## src/rtl/instruction_fetch.sv

```systemverilog
// Program-execution front end: fetches words from a synchronous instruction memory and hands
// them one at a time to the core via a start/busy handshake. Define FETCH_WATCHDOG_EN for the handshake watchdog.
module instruction_fetch #(
  parameter int INSTRUCTION_WIDTH = 32,
  parameter int ADDR_WIDTH        = 8,
  parameter int START_ADDR        = 0,
  parameter logic [INSTRUCTION_WIDTH-1:0] HALT_WORD = '0,
  parameter int WATCHDOG_CYCLES   = 1024
) (
  input  logic                         clk,
  input  logic                         reset,
  input  logic                         run,
  input  logic                         stop,
  output logic                         imem_rdEn,
  output logic [ADDR_WIDTH-1:0]        imem_addr,
  input  logic [INSTRUCTION_WIDTH-1:0] imem_data,
  output logic [INSTRUCTION_WIDTH-1:0] instructionOut,
  output logic                         start,
  input  logic                         coreBusy,
  output logic [ADDR_WIDTH-1:0]        pc,
  output logic [15:0]                  retired,
  output logic                         active,
  output logic                         halted,
  output logic                         error
);

  typedef enum logic [2:0] {
    IDLE,
    FETCH,
    WAIT_MEM,
    ISSUE,
    WAIT_ACCEPT,
    WAIT_DONE,
    HALT
  } state_t;

  localparam logic [ADDR_WIDTH-1:0] START_PC = ADDR_WIDTH'(START_ADDR);

  state_t                         state, state_next;
  logic [ADDR_WIDTH-1:0]          pc_q;
  logic [15:0]                    retired_q;
  logic [INSTRUCTION_WIDTH-1:0]   instr_q;
  logic                           stop_pending;
  logic                           load_run, capture, retire, advance_pc;
  logic                           wdog_trip;
  logic                           stop_seen;

  assign stop_seen = stop | stop_pending;

  always_comb begin
    state_next = state;
    load_run   = 1'b0;
    capture    = 1'b0;
    retire     = 1'b0;
    advance_pc = 1'b0;
    case (state)
      IDLE, HALT: begin
        if (run) begin
          load_run   = 1'b1;
          state_next = FETCH;
        end
      end
      FETCH:    state_next = WAIT_MEM;
      WAIT_MEM: begin
        capture    = 1'b1;
        state_next = (imem_data == HALT_WORD) ? HALT : ISSUE;
      end
      ISSUE:    state_next = WAIT_ACCEPT;
      WAIT_ACCEPT: begin
        if (coreBusy) state_next = WAIT_DONE;
      end
      WAIT_DONE: begin
        if (!coreBusy) begin
          retire = 1'b1;
          // The last address is the final executable word, so it halts instead of wrapping.
          if (stop_seen || (&pc_q)) begin
            state_next = HALT;
          end else begin
            advance_pc = 1'b1;
            state_next = FETCH;
          end
        end
      end
      default:  state_next = IDLE;
    endcase
    if (wdog_trip) begin
      state_next = HALT;
      retire     = 1'b0;
      advance_pc = 1'b0;
    end
  end

  always_ff @(posedge clk) begin
    if (reset) begin
      state        <= IDLE;
      pc_q         <= START_PC;
      retired_q    <= '0;
      instr_q      <= '0;
      stop_pending <= 1'b0;
    end else begin
      state <= state_next;
      if (load_run) begin
        pc_q         <= START_PC;
        retired_q    <= '0;
        stop_pending <= 1'b0;
      end else begin
        if (advance_pc) pc_q <= pc_q + 1'b1;
        if (retire && (retired_q != 16'hFFFF)) retired_q <= retired_q + 16'd1;
        if (stop && (state != IDLE) && (state != HALT)) stop_pending <= 1'b1;
      end
      if (capture) instr_q <= imem_data;
    end
  end

`ifdef FETCH_WATCHDOG_EN
  localparam int WDOG_W = $clog2(WATCHDOG_CYCLES + 1);

  logic [WDOG_W-1:0] wdog_q;
  logic              error_q;
  logic              in_wait;
  logic              wait_holds;

  assign in_wait    = (state == WAIT_ACCEPT) || (state == WAIT_DONE);
  assign wait_holds = ((state == WAIT_ACCEPT) && !coreBusy) || ((state == WAIT_DONE) && coreBusy);
  // The counter already holds WATCHDOG_CYCLES-1 on the last permitted wait cycle.
  assign wdog_trip  = wait_holds && (wdog_q == WDOG_W'(WATCHDOG_CYCLES - 1));

  always_ff @(posedge clk) begin
    if (reset) begin
      wdog_q  <= '0;
      error_q <= 1'b0;
    end else begin
      if ((state_next != state) &&
          ((state_next == WAIT_ACCEPT) || (state_next == WAIT_DONE))) begin
        wdog_q <= '0;
      end else if (in_wait) begin
        wdog_q <= wdog_q + 1'b1;
      end
      if (load_run) begin
        error_q <= 1'b0;
      end else if (wdog_trip) begin
        error_q <= 1'b1;
      end
    end
  end

  assign error = error_q;
`else
  assign wdog_trip = 1'b0;
  assign error     = 1'b0;
`endif

  assign imem_rdEn      = (state == FETCH) && !reset;
  assign imem_addr      = pc_q;
  assign start          = (state == ISSUE) && !reset;
  assign instructionOut = instr_q;
  assign pc             = pc_q;
  assign retired        = retired_q;
  assign active         = (state != IDLE) && (state != HALT);
  assign halted         = (state == HALT);

endmodule
```

## config.mk

```make
export PLATFORM = ihp-sg13g2
export DESIGN_NAME = instruction_fetch
export DESIGN_NICKNAME = d
export VERILOG_FILES = /design/src/rtl/instruction_fetch.sv
export SDC_FILE = /design/constraint.sdc
export NUM_CORES = 1
export LEC_CHECK = 0
export BUFFER_PORTS_ARGS = -buffer_cell sg13g2_buf_2
export CELL_PAD_IN_SITES_DETAIL_PLACEMENT = 0
export CELL_PAD_IN_SITES_GLOBAL_PLACEMENT = 2
export CORE_MARGIN = 20
export CORE_UTILIZATION = 33
export CTS_BUF_LIST = sg13g2_buf_4
export DETAILED_ROUTE_END_ITERATION = 16
export PLACE_DENSITY = 0.93
export SYNTH_ARGS = -nofsm -noshare
export SYNTH_HDL_FRONTEND = slang
export SYNTH_SLANG_ARGS = --single-unit
export TNS_END_PERCENT = 30
```

## constraint.sdc

```tcl
create_clock -name clk -period 1.9 [get_ports clk]
set_clock_uncertainty 0.15 [all_clocks]
set_input_delay 0.285 -clock clk [delete_from_list [all_inputs] [get_ports clk]]
set_output_delay 0.285 -clock clk [all_outputs]
set_load 0.005 [all_outputs]
```

==> out/metrics.cfg <==
[run_status]
status=complete, but fails checks
violations=fanout limit

[logic_synthesis]
synth_compound_area_share_pct=9.33
seq_area_frac_synth_pct=53.8
yosys_warnings=1
synth_ff_type=dfrbpq_1
synth_top_cell_by_area=dfrbpq_1
synthTopCellsByArea=dfrbpq_1 54%, nand2_1 10%, a21oi_1 7.3%
synthCells=338
synth-xor-area-share_pct=4.52
synth-seq-cells=60
synth.area.mux_share_pct=0.664
synth_area_per_cell_um2=16.2
synth_top_area_share_pct=53.8
synth_comb_area_leader=simple AND/OR/NAND/NOR gates
synth_cell_type_count=32
synth-simple-area-share_pct=26.7
syn_area_um2=5460

[sta]
finalSetupViolations=0
max_slew_margin_pct=80.6
rsz0062_at_grt=false
min_period_over_period_pct=81.2
drv_slew=0
fin_crit_ns=1.54
drv_fanout=1
clock.fmax_ghz=0.648
setup_tns_ns=0
hold_violations=0
worst_slew_pin_slew_ns=0.487

[drt]
viasPerCell=5.11
drt_first_pass_iters=4
wl_um=12300
wl_metal4_um=65
drt_iter0_drc=111
ant_nets=0
wl_metal3_um=5240
wire_per_inst_um=23.8
vias=2650
wl_metal2_um=7020
drc_errors=0

[power]
irDropWorstVdd_mv=4.37
clockPowerShare_pct=19.5
cellLeakagePower_nw=575
power.switching_mw=0.730
comb_power_share_pct=19.5
power.density_nw_per_um2=458
swShare_pct=22.5
seqPwrFrac_pct=61.0
p_int_mw=2.52

[finish]
area_delta_synth_final_pct=29.8
final_nets=554
fin_cells=519
final_cell_mix=105 x buf_2, 76 x nand2_1, 60 x dfrbpq_1, 60 x tiehi, 44 x a21oi_1
final_layout_size_suffix_gt1_share_pct=25.2
layout_commonest_cell=buf_2
diodes=0

[clock_tree]
ctsHtreeMaxLevel=4
cts_repair_resize_count=0
clock_path_buffers=2
cts_root_buf=buf_4
cts.sinks=60
numCtsBuffers=17
insertion_delay_ns=0.28
holdBufCountCts=0
cts_tree=done
postCtsSetupRepairBufs=0
path_clk_slew_ns=0.04

[floorplanning]
start_util_pct=34.2
tap-cell-count=0
dieArea_um2=28500
die_w_um=169
row_count=33
die_h_um=169
ioPinCount=106
core_area_um2=16000

[place]
placed_cells=498
post-dp-hpwl_um=10100
gp_congestion=0.525
portBuffers=104

[global_route]
track_usage_pct=6.09
grt_pass1_wl_um=19100
grt_pass1_vias=2852
antenna_found_initial=0
grt_overflow=0
grt_start_max_net_pins=17

[worst_setup_path]
crit_path_end_kind=flip-flop
crit_type=reg2reg
worstPathRequired_ns=1.91
crit_slowest_cell=o21ai_1
reg2reg_slack_ns=0.36
crit_path_start_kind=flip-flop
crit_buf_inv=2
cpLargestDelayFamily=compound AO/OA/AOI/OAI gates
crit_arrival_ns=1.55
cp_cell_sequence=inv_1 -> nor2_1 -> or3_1 -> o21ai_1 -> buf_2 -> a21oi_1
max_stage_delay_ns=0.41
path_max_fanout=8

[worst_hold_path]
min_path_type=in2reg

[flow_run]
drv_cap=0

==> state kept, by name, summed over array words and instances (netlist names) <==
name            flops
imem_addr           8
instructionOut     32
retired            16
state               3
stop_pending        1
==> worst min-delay path, cell delays in order <==
cell and delay, ns:
buf_2 0.06, nand2_1 0.03, a21oi_1 0.05
==> final cells by class <==
class / count / area, µm²
Timing Repair Buffer: 126 / 1140
Inverter: 10 / 54.4
Fill cell: 1032 / 8890
Multi-Input combinational cell: 241 / 2250
Clock inverter: 4 / 21.8
Tie cell: 61 / 443
Sequential cell: 60 / 2940
Clock buffer: 17 / 247
==> stage by stage <==
step	util (%)	area (µm²)	setup slack [ns]	power, mW	hold slack, ns
5_1_grt	44.4	7090	0.210	3.42	0.000316
3_3_place_gp	42.7	6830	0.344	2.64	0.135
4_1_cts	44.4	7090	0.334	3.28	0.0107
2_1_floorplan	-	5890	0.580	2.37	0.110
6_report	44.4	7090	0.357	3.25	0.0301
3_5_place_dp	42.7	6830	0.352	2.65	0.129
==> worst paths after layout <==
path,start,endpoint,depth (start not counted)
setup / recovery,state[1],retired[2],6
hold / removal,imem_data[28],instructionOut[28],3
setup reg to reg,state[1],retired[2],6
hold reg to reg,stop_pending,stop_pending,2
==> power by group through the flow <==
stage	logic, mW	clock network [mW]	registers [mW]
floorplan	0.374	0	1.99
global placement	0.642	0	2.00
detailed placement	0.642	0	2.00
CTS	0.644	0.659	1.98
global route	0.712	0.716	1.99
finish	0.632	0.635	1.98
==> cell usage after synthesis, types with 4 or more instances <==
master and instances:
dfrbpq_1 60, nor3_1 7, o21ai_1 9, a21oi_1 44, and3_1 4, nand3_1 9, nor2b_1 4, buf_1 23
and4_1 5, xor2_1 14, nor2_1 24, nand4_1 8, nor4_1 10, inv_1 10, nand2_1 76, and2_1 5
==> cells by family (layout without fill, tap and decap cells) <==
kind of cell	Yosys count	in the layout
simple gates	167	167
flops	60	60
compound gates	55	55
buf+inv	35	157
xor+xnor	17	17
other cells	2	61
mux	2	2
==> routing by layer <==
metal,track usage [%],vias to the layer above,share of wire (%)
Metal2,15.9,1165,57
Metal3,9.26,10,43
Metal4,0,0,0.53
Metal1,-,1475,-
Metal5,0,-,0
Note: power is estimated with default switching activity, not from simulation.
